===== config.mk =====
export PLATFORM = ihp-sg13g2
export DESIGN_NAME = serial_output
export DESIGN_NICKNAME = d
export VERILOG_FILES = /design/src/rtl/msdap_pkg.sv /design/src/rtl/serial_output.sv
export SDC_FILE = /design/constraint.sdc
export NUM_CORES = 1
export LEC_CHECK = 0
export BUFFER_PORTS_ARGS = -buffer_cell sg13g2_buf_2
export CAP_MARGIN = 20
export CORE_MARGIN = 20
export CORE_UTILIZATION = 45
export DETAILED_ROUTE_END_ITERATION = 12
export PLACE_DENSITY_LB_ADDON = 0.2
export RECOVER_POWER = 50
export REMOVE_ABC_BUFFERS = 1
export SLEW_MARGIN = 10
export SYNTH_ARGS = -nofsm -noshare
export SYNTH_HDL_FRONTEND = slang
export SYNTH_SLANG_ARGS = --single-unit

===== constraint.sdc =====
create_clock -name dClk -period 4.9 [get_ports dClk]
set_clock_uncertainty 0.15 [all_clocks]
set_input_delay 0.245 -clock dClk [delete_from_list [all_inputs] [get_ports dClk]]
set_output_delay 0.245 -clock dClk [all_outputs]
set_load 0.01 [all_outputs]

===== src/rtl/msdap_pkg.sv =====
// ============================================================================
// Module   : msdap_pkg
// Purpose  : Shared types and word widths for the MSDAP serial link blocks.
// Revision : 1.0 - initial release
// ============================================================================
`default_nettype none

package msdap_pkg;

  typedef enum logic {
    IDLE  = 1'b0,
    SHIFT = 1'b1
  } ser_state_t;

  localparam int OUT_WORD_W = 40;
  localparam int IN_WORD_W  = 16;

endpackage : msdap_pkg

`default_nettype wire


===== src/rtl/serial_output.sv =====
// ============================================================================
// Module   : serial_output
// Purpose  : MSDAP parallel-to-serial transmitter with a one-entry holding
//            register; LSB-first by default, MSB-first when
//            SER_OUT_MSB_FIRST_EN is defined.
// Revision : 1.0 - initial release
// ============================================================================
`default_nettype none

module serial_output
  import msdap_pkg::*;
#(
  parameter int DATA_W = OUT_WORD_W
) (
  input  logic              dClk,
  input  logic              cntrl_rst,
  input  logic              w_Valid,
  input  logic [DATA_W-1:0] data_In,
  output logic              ack,
  output logic              frame_Out,
  output logic              data_Out,
  output logic              busy,
  output logic              word_Done
);

  localparam int               CNT_W  = $clog2(DATA_W);
  localparam logic [CNT_W-1:0] c_LAST = CNT_W'(DATA_W - 1);

  ser_state_t        r_state;
  logic              r_hold_full;
  logic [DATA_W-1:0] r_hold_data;
  logic [DATA_W-1:0] r_shift;
  logic [CNT_W-1:0]  r_cnt;

  logic              w_last;
  logic              w_load;
  logic              w_accept;
  logic              w_first_bit;
  logic [DATA_W-1:0] w_load_rest;
  logic              w_next_bit;
  logic [DATA_W-1:0] w_shift_next;

  assign w_last   = (r_state == SHIFT) && (r_cnt == c_LAST);
  assign w_load   = r_hold_full && ((r_state == IDLE) || w_last);
  // ack gates sampling so a source still holding w_Valid is not accepted twice
  assign w_accept = w_Valid && !r_hold_full && !ack;

`ifdef SER_OUT_MSB_FIRST_EN
  assign w_first_bit  = r_hold_data[DATA_W-1];
  assign w_load_rest  = r_hold_data << 1;
  assign w_next_bit   = r_shift[DATA_W-1];
  assign w_shift_next = r_shift << 1;
`else
  assign w_first_bit  = r_hold_data[0];
  assign w_load_rest  = r_hold_data >> 1;
  assign w_next_bit   = r_shift[0];
  assign w_shift_next = r_shift >> 1;
`endif

  assign busy = (r_state == SHIFT) || r_hold_full;

  // Holding register; accept and load are mutually exclusive on hold_full.
  always_ff @(posedge dClk or posedge cntrl_rst) begin
    if (cntrl_rst) begin
      r_hold_full <= 1'b0;
      r_hold_data <= '0;
      ack         <= 1'b0;
    end else begin
      ack <= w_accept;
      if (w_accept) begin
        r_hold_data <= data_In;
        r_hold_full <= 1'b1;
      end else if (w_load) begin
        r_hold_full <= 1'b0;
      end
    end
  end

  always_ff @(posedge dClk or posedge cntrl_rst) begin
    if (cntrl_rst) begin
      r_state   <= IDLE;
      r_shift   <= '0;
      r_cnt     <= '0;
      frame_Out <= 1'b0;
      data_Out  <= 1'b0;
      word_Done <= 1'b0;
    end else begin
      word_Done <= w_last;
      case (r_state)
        IDLE: begin
          if (w_load) begin
            r_state   <= SHIFT;
            r_shift   <= w_load_rest;
            r_cnt     <= '0;
            frame_Out <= 1'b1;
            data_Out  <= w_first_bit;
          end else begin
            frame_Out <= 1'b0;
            data_Out  <= 1'b0;
          end
        end
        SHIFT: begin
          if (w_last) begin
            r_cnt <= '0;
            if (w_load) begin
              // back-to-back reload keeps the frame strobe high with no gap
              r_shift   <= w_load_rest;
              data_Out  <= w_first_bit;
              frame_Out <= 1'b1;
            end else begin
              r_state   <= IDLE;
              frame_Out <= 1'b0;
              data_Out  <= 1'b0;
            end
          end else begin
            r_cnt    <= r_cnt + 1'b1;
            r_shift  <= w_shift_next;
            data_Out <= w_next_bit;
          end
        end
        default: begin
          r_state   <= IDLE;
          frame_Out <= 1'b0;
          data_Out  <= 1'b0;
        end
      endcase
    end
  end

endmodule : serial_output

`default_nettype wire


# ---- Word-level counts from Yosys, hierarchy flattened
# Cells that the tools add are included.
dict set report classes {
  n_mux 16
  n_eq_ne 3
  n_addsub 1
  bitwise_logic 1
  n_reduce_logical 9
}
# operator n
set op_table {}
lappend op_table {{40-bit 2-to-1 mux} 2}
lappend op_table {{40-bit one-hot mux with 2 select lines} 1}
lappend op_table {{6-bit 2-to-1 mux} 2}
lappend op_table {{6-bit one-hot mux with 2 select lines} 1}
lappend op_table {{1-bit 2-to-1 mux} 7}
lappend op_table {{6-bit by 1-bit adder with 6-bit output (second input constant)} 1}
lappend op_table {{6-bit == test (second input constant)} 1}
lappend op_table {{1-bit one-hot mux with 2 select lines} 3}
lappend op_table {{1-bit logical AND} 4}
lappend op_table {{1-bit zero test} 2}
lappend op_table {{1-bit logical OR} 2}
lappend op_table {{2-bit by 1-bit != test with 1-bit output (second input constant)} 1}
lappend op_table {{2-bit != test (second input constant)} 1}
lappend op_table {{2-bit nonzero test} 1}
lappend op_table {{1-bit inverter} 1}
dict set report word_totals {
  inputBits 43
  elab_cells 39
  regBits 92
  out_inout_bits 5
}

# ---- Logic depth before layout (Yosys ltp)
# Gate-level depths: netlist of run 1.
dict set report depth {
  word_depth 7
  mapped_depth 6
  ltp_nobuf 4
}

# ---- Worst setup path after synthesis of run 1
# OpenSTA, ideal clock, no wires.
dict set report synth_timing {
  path_type {flip-flop to flip-flop}
  startpoint {register r_cnt[0]}
  endpoint {register r_shift[10]}
  arrival_ps 867
  required_time_ps 4628
  path_buffers 2
  period_less_slack_ps 1139
  setup_time_ps 122
  setup_slack_ps 3761
  path_stages_with_launch 7
  cell_sequence {dfrbpq_1 > nand2_2 > nor4_2 > nand2b_1 > buf_8 > buf_8 > mux2_1}
}
dict set report synth_between {
  elab_chain_len 7
}
# item line_no
set synth_rtl {}
lappend synth_rtl {{start, declared} serial_output.sv:33} ;# logic [CNT_W-1:0] r_cnt;
lappend synth_rtl {{start signal, assigned} serial_output.sv:116} ;# r_cnt <= r_cnt + 1'b1;
lappend synth_rtl {{6-bit == test (*)} serial_output.sv:43} ;# assign w_last = (r_state == SHIFT) && (r_cnt == c_LAST);
lappend synth_rtl {{1-bit logical AND (*)} serial_output.sv:43}
lappend synth_rtl {{1-bit logical OR} serial_output.sv:44} ;# assign w_load = r_hold_full && ((r_state == IDLE) || w_last);
lappend synth_rtl {{1-bit logical AND} serial_output.sv:44}
lappend synth_rtl {{40-bit 2-to-1 mux} -}
lappend synth_rtl {{40-bit 2-to-1 mux} serial_output.sv:103} ;# if (w_last) begin
lappend synth_rtl {{40-bit one-hot mux with 2 select lines (*)} serial_output.sv:89} ;# case (r_state)
lappend synth_rtl {{end signal, assigned} serial_output.sv:93} ;# r_shift <= w_load_rest;
lappend synth_rtl {{end signal, assigned} serial_output.sv:107} ;# r_shift <= w_load_rest;
lappend synth_rtl {{end signal, assigned} serial_output.sv:117} ;# r_shift <= w_shift_next;
lappend synth_rtl {{end, declared} serial_output.sv:32} ;# logic [DATA_W-1:0] r_shift;
# Every way passes the cells marked *; elsewhere a longest branch is shown, timed or not.
# A chain may end at the register's enable or synchronous reset.

# ---- Worst setup path in the final report of run 1
dict set report layout_timing {
  startpoint {register r_cnt[0]}
  endpoint {register r_shift[4]}
}
# Same word-level chain as after synthesis.

==> run summary, run 1 <==
fmax = 521.8 MHz
CTS sink cnt = 92
Max Root-Sink Buffers = 2
post-layout util = 55.39%
Setup crit end kind = flip-flop
synth cell count leaders = mux2_1 (120), dfrbpq_1 (92), buf_8 (10), inv_1 (8)
CTS tree = done
worst vdd ir = 3320 uV
IO Port Bufs = 47
Synth area leader = dfrbpq_1
period utilization = 39.11%
Setup WS post-layout = 2.983 ns
reg2reg setup slack = 2.98 ns
#FFs+latches synth = 92
tap cells = 0
synthesized area = 7350 um^2
clk slew on worst S/H paths = 0.03 ns
vias in the first global route = 2705
post-synth cell types = 23
Reg2Reg Depth = 7
Final Hold Vio Count = 0
overall routing resource usage = 5.215%
clock latency on the worst-skew pair = 0.34 ns
Post-CTS Setup Repair Bufs = 0
first-pass GRT wire length = 16630 um
Final Setup Violations = 0
initial antenna violation count = 0
initial DRC count = 86
worst flop-to-flop path endpoint = r_shift[4]
maxcap violations = 0
root buffer cell = buf_4
Core Box Area = 15870 um^2
via count = 2341
Syn-to-layout area delta = 19.58%
Fillers = 810
Synth Instances = 269
critical path data required time = 4.97 ns
setup TNS = 0 ns
crit path DAT = 1.98 ns
largest net degree at the start of global routing = 17
most common flop cell mapped by yosys = dfrbpq_1
fraction of layout cells with a size suffix above 1 = 15.19%
die width = 167.8 um
failing checks = max-fanout violations
Seq/Total Area, Yosys = 61.32%
Detailed Routing Iterations Pass 1 = 4
Metal3 wire length = 4969 um
Rel. slew slack = 86.65%
Post-Route WL = 10300 um
Slew Limit Fails = 0
max-fanout violation count = 1
ranking of synthesized cells by area = dfrbpq_1 (61%), mux2_1 (30%), buf_8 (3.2%)
io pins = 48
Worst Setup SP = r_cnt[0]
Antenna Cells = 0
startpoint types = flip-flop
Lkg Pwr = 510.8 nW
vias per cell = 5.927
Mean Syn Cell Area = 27.32 um^2
routed length on Metal2 = 5303 um
Site Rows = 33
die area = 28160 um^2
Inst Count DP = 333
cts bufs inserted = 17
number of H-tree levels = 4
placed cell areas = 7735 um^2
post-route minimum period = 1.917 ns
remaining routing DRC violations = 0
routed len/inst = 26.08 um
Final Instance Area = 8789 um^2
fin cells = 395
Hold/Removal Path Class = input port to async pin
WL Metal4 = 27 um
most common cell in the synthesized netlist = mux2_1
pre-CTS setup slack = 3.089 ns
CP Class = flip-flop to flip-flop
gpl congestion = 0.4890
Initial Util = 46.32%
Synth Warn # = 1
Reg-to-Reg Start = r_cnt[0]
slew at the pin closest to its max-slew limit = 0.3348 ns
share of Yosys cell area claimed by the top area cell type = 61.32%
Die Ht = 167.8 um
Power Dens Cells = 284.8 nW/um^2
crit path max fanout = 7
RSZ-0062 raised after global routing = no
hpwl dp = 7382 um
post-route ant nets = 0
Layout Nets = 436
Remaining Overflow, GRT = 0
status = finished, violations left
worst max-delay path, stage by stage (launching register included):
cell      delay (ns)
dfrbpq_1        0.25
nand2_1         0.10
nor4_1          0.22
nand2b_1        0.23
buf_1           0.20
buf_1           0.22
buf_1           0.24
mux2_1          0.21
how the worst max path moves through the flow:
stage	depth (start not counted)	endpoint	slack, ns
2_1_floorplan	2	r_hold_data[0]	2.51
6_report	7	r_shift[4]	2.98
5_1_grt	7	r_shift[4]	2.83
4_1_cts	7	r_shift[4]	3.08
3_5_place_dp	7	r_shift[4]	3.09
3_3_place_gp	7	r_shift[2]	3.16
kinds of logic (layout without fill, tap and decap cells):
logic type	after synthesis	after routing	synth area share, %
mux	120	120	29.62
buf+inv	23	149	4.320
xor+xnor	3	3	0.5925
compound gates	9	9	1.183
simple gates	22	22	2.962
flops	92	92	61.32
cell usage in the layout (no fill, tap or decap):
cell             n
a22oi_1          3
or2_1            1
dlygate4sd3_1   41
nand3_1          1
nor3_1           2
nor4_1           1
nand2b_1         5
and2_1           2
nor2_1           1
nand2_1          6
xor2_1           2
inv_1           12
buf_4            1
and3_1           1
o21ai_1          5
nand4_1          2
xnor2_1          1
mux2_1         120
dfrbpq_1        92
buf_8           16
buf_2           43
buf_1           36
a21oi_1          1
through the flow:
step	total power [mW]	hold slack [ns]
floorplan	1.985	0.1139
global placement	2.075	0.1273
detailed placement	2.078	0.1290
CTS	2.531	0.08886
global route	2.617	0.08305
finish	2.503	0.09607
layer usage:
metal   track usage [%]  part of all wire, %
Metal5                0                    0
Metal4                0                 0.26
Metal3            9.064                   48
Metal2            12.12                   51
registers in the layout (all words and copies together) (netlist names):
register     count
data_Out         1
frame_Out        1
r_cnt            6
word_Done        1
r_shift         40
r_hold_data     40
r_hold_full      1
ack              1
r_state          1
cell type report:
cell class | count | area [um^2] | share of cell area [%]
multi-input cells | 154 | 2504 | 28.49
inverters | 8 | 43.55 | 0.4955
repair buffers | 120 | 1321 | 15.03
clock inverters | 4 | 21.77 | 0.2477
flip-flops and latches | 92 | 4507 | 51.28
clock buffers | 17 | 391.9 | 4.459
power by group:
part,switching (mW),internal [mW],total [mW]
sequential,0.113,1.45,1.56
combinational,0.162,0.356,0.518
clock,0.177,0.249,0.426
repair_timing:
action,4_1_cts,5_1_grt
hold endpoints to repair,41,0
gates resized for setup,0,0
setup endpoints to repair,0,0
hold buffers,41,0
Note: power is estimated with default switching activity, not from simulation.
==> run 2: changes to the inputs <==
==> constraint.sdc (replaced) <==
create_clock -name dClk -period 2 [get_ports dClk]
set_clock_uncertainty 0.15 [all_clocks]
set_input_delay 0.1 -clock dClk [delete_from_list [all_inputs] [get_ports dClk]]
set_output_delay 0.1 -clock dClk [all_outputs]
set_load 0.01 [all_outputs]
==> run 2 against run 1 <==
Compared with the run above:
- the run still ends with max-fanout violations unresolved
- register-to-register slack lost 2.6 ns
- largest cell class unchanged
- sequential share of layout area down 0.64 points
- first-iteration DRC count grew 31%
- clock power increased by 150%
- non-clock buffer count increased by 8
- core utilization grew 0.70 points
- final area up 1.3%
- via count is 0.77% lower
- power is 150% higher
- largest power group unchanged
- wire length up 4.9%
- global-route usage grew 0.37 points
==> run summary, run 2 (same netlist as run 1, synthesis figures left out) <==
clk slew on worst S/H paths = 0.04 ns (was 0.03 ns)
reg2reg setup slack = 0.38 ns (was 2.98 ns)
failing checks = max-fanout violations (unchanged)
RSZ-0062 raised after global routing = no (unchanged)
Detailed Routing Iterations Pass 1 = 4 (unchanged)
die width = 167.8 um (unchanged)
Slew Limit Fails = 0 (unchanged)
CP Class = flip-flop to flip-flop (unchanged)
overall routing resource usage = 5.584% (was 5.215%)
number of H-tree levels = 4 (unchanged)
Lkg Pwr = 510.0 nW (was 510.8 nW)
Site Rows = 33 (unchanged)
Layout Nets = 444 (was 436)
post-route ant nets = 0 (unchanged)
largest net degree at the start of global routing = 17 (unchanged)
CTS sink cnt = 92 (unchanged)
Syn-to-layout area delta = 21.08% (was 19.58%)
post-layout util = 56.09% (was 55.39%)
initial DRC count = 113 (was 86)
top flop regs = r_hold_data x40, r_shift x40, r_cnt x6 (unchanged)
slew at the pin closest to its max-slew limit = 0.5175 ns (was 0.3348 ns)
most frequent cells in the layout = mux2_1 (120), dfrbpq_1 (92), buf_2 (46) (was mux2_1 (120), dfrbpq_1 (92), buf_2 (43))
Inst Count DP = 338 (was 333)
startpoint types = flip-flop (unchanged)
pre-CTS setup slack = 0.4732 ns (was 3.089 ns)
PostCTS Resize Cnt = 0 (unchanged)
placed cell areas = 7796 um^2 (was 7735 um^2)
Final Hold Vio Count = 0 (unchanged)
Antenna Cells = 0 (unchanged)
critical path data required time = 2.07 ns (was 4.97 ns)
Die Ht = 167.8 um (unchanged)
Setup crit end kind = flip-flop (unchanged)
gpl congestion = 0.4867 (was 0.4890)
hold_ws = 0.1493 ns (was 0.09607 ns)
tap cells = 0 (unchanged)
status = finished, violations left (unchanged)
initial antenna violation count = 0 (unchanged)
routed length on Metal2 = 5818 um (was 5303 um)
fraction of layout cells with a size suffix above 1 = 16.13% (was 15.19%)
root buffer cell = buf_4 (unchanged)
clock latency on the worst-skew pair = 0.34 ns (about the same)
first-pass GRT wire length = 17680 um (was 16630 um)
cts bufs inserted = 17 (unchanged)
Final Instance Area = 8900 um^2 (was 8789 um^2)
post-route minimum period = 1.621 ns (was 1.917 ns)
Worst Hold Endpoint = r_shift[39]
remaining routing DRC violations = 0 (unchanged)
period utilization = 81.07% (was 39.11%)
setup TNS = 0 ns (unchanged)
hold path cells = 1
io pins = 48 (unchanged)
maxcap violations = 0 (unchanged)
Metal3 wire length = 4961 um (was 4969 um)
fmax = 616.8 MHz (was 521.8 MHz)
crit path max fanout = 8 (was 7)
IO Port Bufs = 47 (unchanged)
CTS Hold Buffers Added = 44 (was 41)
hold path start = r_shift[39]
Setup WS post-layout = 0.3787 ns (was 2.983 ns)
commonest non-fill, non-tap cell in the layout = mux2_1 (unchanged)
Initial Util = 46.32% (unchanged)
routed len/inst = 26.82 um (was 26.08 um)
Post-CTS Setup Repair Bufs = 0 (unchanged)
Final Setup Violations = 0 (unchanged)
Reg2Reg Depth = 4 (was 7)
fin cells = 403 (was 395)
worst flop-to-flop path endpoint = r_hold_data[35] (was r_shift[4])
via count = 2323 (was 2341)
max-fanout violation count = 1 (unchanged)
Post-Route WL = 10810 um (was 10300 um)
Remaining Overflow, GRT = 0 (unchanged)
crit path DAT = 1.69 ns (was 1.98 ns)
Core Box Area = 15870 um^2 (unchanged)
Max Root-Sink Buffers = 2 (unchanged)
vias in the first global route = 2660 (was 2705)
die area = 28160 um^2 (unchanged)
WL Metal4 = 21 um (was 27 um)
Reg-to-Reg Start = r_hold_full (was r_cnt[0])
Pwr Total = 6.209 mW (was 2.503 mW)
CTS tree = done (unchanged)
vias per cell = 5.764 (was 5.927)
worst vdd ir = 7418 uV (was 3320 uV)
Hold/Removal Path Class = flip-flop to flip-flop (was input port to async pin)
Power Dens Cells = 697.6 nW/um^2 (was 284.8 nW/um^2)
Rel. slew slack = 79.36% (was 86.65%)
hpwl dp = 7738 um (was 7382 um)
[run 2: changes by cell type in the layout (fill, tap and decap cells not counted)]
| cell | change |
|---|---|
| buf_1 | +1 |
| buf_2 | +3 |
| buf_8 | +1 |
| dlygate4sd3_1 | +3 |
| nand2_1 | -1 |
| nand2_2 | +1 |
[run 2: how the worst max path moves through the flow]
| stage | from | end | cells past startpoint | slack (ns) |
|---|---|---|---|---|
| after floorplan | r_hold_full | r_hold_data[0] | 2 | -0.39 |
| after global placement | r_cnt[0] | r_shift[3] | 6 | 0.52 |
| after detailed placement | r_cnt[0] | r_shift[5] | 6 | 0.47 |
| after CTS | r_cnt[0] | r_shift[3] | 6 | 0.46 |
| after global routing | r_cnt[0] | r_shift[3] | 6 | 0.24 |
| final | r_hold_full | r_hold_data[35] | 4 | 0.38 |
[run 2: routing by layer]
metal	GRT usage, %	share of wire, %
Metal2	13.72	54
Metal3	9.138	46
Metal4	0	0.19
Metal5	0	0.065
[run 2: area by class of cell]
class                   instances  area [um^2]
multi-input cells             154         2508
clock inverters                 4        21.77
flip-flops and latches         92         4507
fillers                       786         6967
inverters                       8        43.55
repair buffers                128         1428
clock buffers                  17        391.9
[run 2: critical path: stages (launching register included)]
cell	delay [ns]
dfrbpq_1	0.22
nor3_1	0.44
buf_1	0.30
buf_2	0.20
mux2_1	0.18
[run 2: power by group]
group / internal [mW] / switching, mW
combinational: 0.918 / 0.400
clock: 0.609 / 0.449
sequential: 3.54 / 0.289
==> run 3: changes to the inputs <==
--- a/config.mk
+++ b/config.mk
@@ -5,6 +5,7 @@
 export SDC_FILE = /design/constraint.sdc
 export NUM_CORES = 1
 export LEC_CHECK = 0
+export ABC_AREA = 1
 export BUFFER_PORTS_ARGS = -buffer_cell sg13g2_buf_2
 export CAP_MARGIN = 20
 export CORE_MARGIN = 20
==> constraint.sdc (replaced) <==
create_clock -name dClk -period 1.4 [get_ports dClk]
set_clock_uncertainty 0.15 [all_clocks]
set_input_delay 0.07 -clock dClk [delete_from_list [all_inputs] [get_ports dClk]]
set_output_delay 0.07 -clock dClk [all_outputs]
set_load 0.01 [all_outputs]
==> run 3 against run 2 <==
Compared with the run above:
- die area up 7.0%
- synthesized area grew 9.3%
- highest routed layer is now Metal4
- maximum frequency up 23%
- sequential power rose by 40%
- largest cell class unchanged
- the flow still finishes with violations (max-fanout violations)
- largest power group unchanged
==> run summary, run 3 <==
fmax = 761.0 MHz (was 616.8 MHz)
initial antenna violation count = 0 (unchanged)
post-route ant nets = 0 (unchanged)
hpwl dp = 9869 um (was 7738 um)
vias in the first global route = 3653 (was 2660)
CTS sink cnt = 92 (unchanged)
routed len/inst = 20.66 um (was 26.82 um)
number of H-tree levels = 4 (unchanged)
startpoint types = flip-flop (unchanged)
slew at the pin closest to its max-slew limit = 0.2526 ns (was 0.5175 ns)
Fillers = 926 (was 786)
Setup WS post-layout = 0.08586 ns (was 0.3787 ns)
remaining routing DRC violations = 0 (unchanged)
Detailed Routing Iterations Pass 1 = 4 (unchanged)
maxcap violations = 0 (unchanged)
most common flop cell mapped by yosys = dfrbpq_1 (unchanged)
Setup crit end kind = flip-flop (unchanged)
reg2reg setup slack = 0.09 ns (was 0.38 ns)
worst vdd ir = 7858 uV (was 7418 uV)
Layout Nets = 700 (was 444)
Syn-to-layout area delta = 22.75% (was 21.08%)
Hold/Removal Path Class = input port to flip-flop (was flip-flop to flip-flop)
synth cell count leaders = nand2_1 (115), dfrbpq_1 (92), inv_1 (76), nand3_1 (67), nor2b_1 (39) (was mux2_1 (120), dfrbpq_1 (92), buf_8 (10), inv_1 (8))
Antenna Cells = 0 (unchanged)
pre-CTS setup slack = 0.001365 ns (was 0.4732 ns)
grt Metal4 use = 0% (unchanged)
failing checks = max-fanout violations (unchanged)
Synth Instances = 501 (was 269)
critical path data required time = 1.47 ns (was 2.07 ns)
clock latency on the worst-skew pair = 0.34 ns (about the same)
share of Yosys cell area claimed by the top area cell type = 56.11% (was 61.32%)
Power Dens Cells = 909.9 nW/um^2 (was 697.6 nW/um^2)
Synth Warn # = 1 (unchanged)
Synth area leader = dfrbpq_1 (unchanged)
grt Metal3 use = 9.963% (was 9.138%)
die width = 173.6 um (was 167.8 um)
die area = 30140 um^2 (was 28160 um^2)
synthesized area = 8032 um^2 (was 7350 um^2)
ranking of synthesized cells by area = dfrbpq_1 (56%), nand2_1 (10%), nand3_1 (7.6%) (was dfrbpq_1 (61%), mux2_1 (30%), buf_8 (3.2%))
Site Rows = 34 (was 33)
Mean Syn Cell Area = 16.03 um^2 (was 27.32 um^2)
Initial Util = 46.84% (was 46.32%)
via count = 3481 (was 2323)
max-fanout violation count = 1 (unchanged)
Final Setup Violations = 0 (unchanged)
top flop regs = r_hold_data x40, r_shift x40, r_cnt x6 (unchanged)
Worst Hold Endpoint = r_hold_data[26] (was r_shift[39])
commonest non-fill, non-tap cell in the layout = nand2_1 (was mux2_1)
hold path start = data_In[26] (was r_shift[39])
Core Box Area = 17150 um^2 (was 15870 um^2)
gpl congestion = 0.5061 (was 0.4867)
worst flop-to-flop path endpoint = r_hold_data[8] (was r_hold_data[35])
first-pass GRT wire length = 22280 um (was 17680 um)
fin cells = 659 (was 403)
period utilization = 93.87% (was 81.07%)
Reg-to-Reg Start = r_hold_full (unchanged)
IO Port Bufs = 47 (unchanged)
status = finished, violations left (unchanged)
Slew Limit Fails = 0 (unchanged)
Lkg Pwr = 520.1 nW (was 510.0 nW)
worst path cell trace = inv_2 > and3_1 > buf_8 > mux2_1 > dlygate4sd3_1 (was nor3_1 > buf_1 > buf_2 > mux2_1)
tap cells = 0 (unchanged)
Die Ht = 173.6 um (was 167.8 um)
Post-Route WL = 13620 um (was 10810 um)
clk slew on worst S/H paths = 0.04 ns (about the same)
post-route minimum period = 1.314 ns (was 1.621 ns)
initial DRC count = 92 (was 113)
fraction of layout cells with a size suffix above 1 = 15.02% (was 16.13%)
crit path DAT = 1.38 ns (was 1.69 ns)
Rel. slew slack = 89.93% (was 79.36%)
most frequent cells in the layout = nand2_1 (115), dfrbpq_1 (91), inv_1 (80) (was mux2_1 (120), dfrbpq_1 (92), buf_2 (46))
vias per cell = 5.282 (was 5.764)
RSZ-0062 raised after global routing = yes (was no)
post-synth cell types = 23 (unchanged)
#FFs+latches synth = 92 (unchanged)
Reg2Reg Depth = 5 (was 4)
overall routing resource usage = 6.341% (was 5.584%)
largest net degree at the start of global routing = 17 (unchanged)
Inst Count DP = 587 (was 338)
hold path cells = 4 (was 1)
Max Root-Sink Buffers = 2 (unchanged)
most common cell in the synthesized netlist = nand2_1 (was mux2_1)
crit path max fanout = 8 (unchanged)
GR peak layer = Metal2 (unchanged)
Seq/Total Area, Yosys = 56.11% (was 61.32%)
crit-path max cell delay = 0.38 ns (was 0.44 ns)
Critical-path top delay cell = dlygate4sd3_1 (was nor3_1)
cts bufs inserted = 17 (unchanged)
CTS tree = done (unchanged)
Final Hold Vio Count = 0 (unchanged)
io pins = 48 (unchanged)
root buffer cell = buf_4 (unchanged)
Metal2 Use GR = 16.10% (was 13.72%)
CP Class = flip-flop to flip-flop (unchanged)
Remaining Overflow, GRT = 0 (unchanged)
[run 3: cells by family after synthesis]
family | share of synthesized area [%]
simple gates | 26.20
buf+inv | 10.62
flops | 56.11
compound gates | 4.585
mux | 2.485
[run 3: power breakdown]
part / internal [mW] / switching [mW] / total, mW
clock network: 0.871 / 0.644 / 1.51
registers: 5.12 / 0.233 / 5.35
logic: 0.956 / 1.15 / 2.10
total: 6.95 / 2.02 / 8.97
[run 3: stage by stage]
stage               util [%]  power (mW)  instance area [um^2]  hold slack, ns  setup TNS (ns)
finish                 57.49       8.971                  9859          0.1160               0
CTS                    57.20       9.018                  9810         0.09724               0
global route           57.49       9.452                  9859         0.08885        -0.03219
global placement       50.33       7.283                  8631         0.08419               0
detailed placement     50.41       7.367                  8646         0.08711               0
floorplan                  -       6.684                  7608         0.01939         -108.16
[run 3: worst max-delay path by stage]
stage                      startpoint              end  slack (ns)  cells past startpoint
after floorplan           r_hold_full  r_hold_data[14]       -0.88                      3
after global placement       r_cnt[0]      r_shift[32]        0.14                      9
after detailed placement     r_cnt[0]       r_shift[9]       0.001                     10
after CTS                    r_cnt[0]       r_shift[3]        0.01                      9
after global routing         r_cnt[1]       r_shift[3]       -0.01                      9
final                     r_hold_full   r_hold_data[8]        0.09                      5
[run 3: cell type report]
cell class / instances / area, um^2 / area share, %
clock buffer: 17 / 391.9 / 3.975
clock inverter: 4 / 21.77 / 0.2208
inverter: 78 / 428.2 / 4.343
multi-input combinational: 301 / 2676 / 27.14
sequential: 92 / 4509 / 45.73
timing repair buffer: 167 / 1833 / 18.59
[run 3: critical path: cells and delay by family, from the launching register on]
family	cells	cell delay, ns
muxes	1	0.15
buffers and inverters	3	0.54
and+or+nand+nor	1	0.16
DFF	1	0.19
[run 3: metal layers]
| metal | wire, um | share of wire (%) |
|---|---|---|
| Metal3 | 5885 | 43 |
| Metal2 | 7555 | 55 |
| Metal5 | 0 | 0 |
| Metal4 | 175 | 1.3 |
[run 3: timing repair]
item / CTS / global route
resized for setup: 0 / 6
setup endpoints to repair: 0 / 41
hold buffers: 46 / 0
endpoints found under the hold margin: 45 / 0
setup buffers: 0 / 5
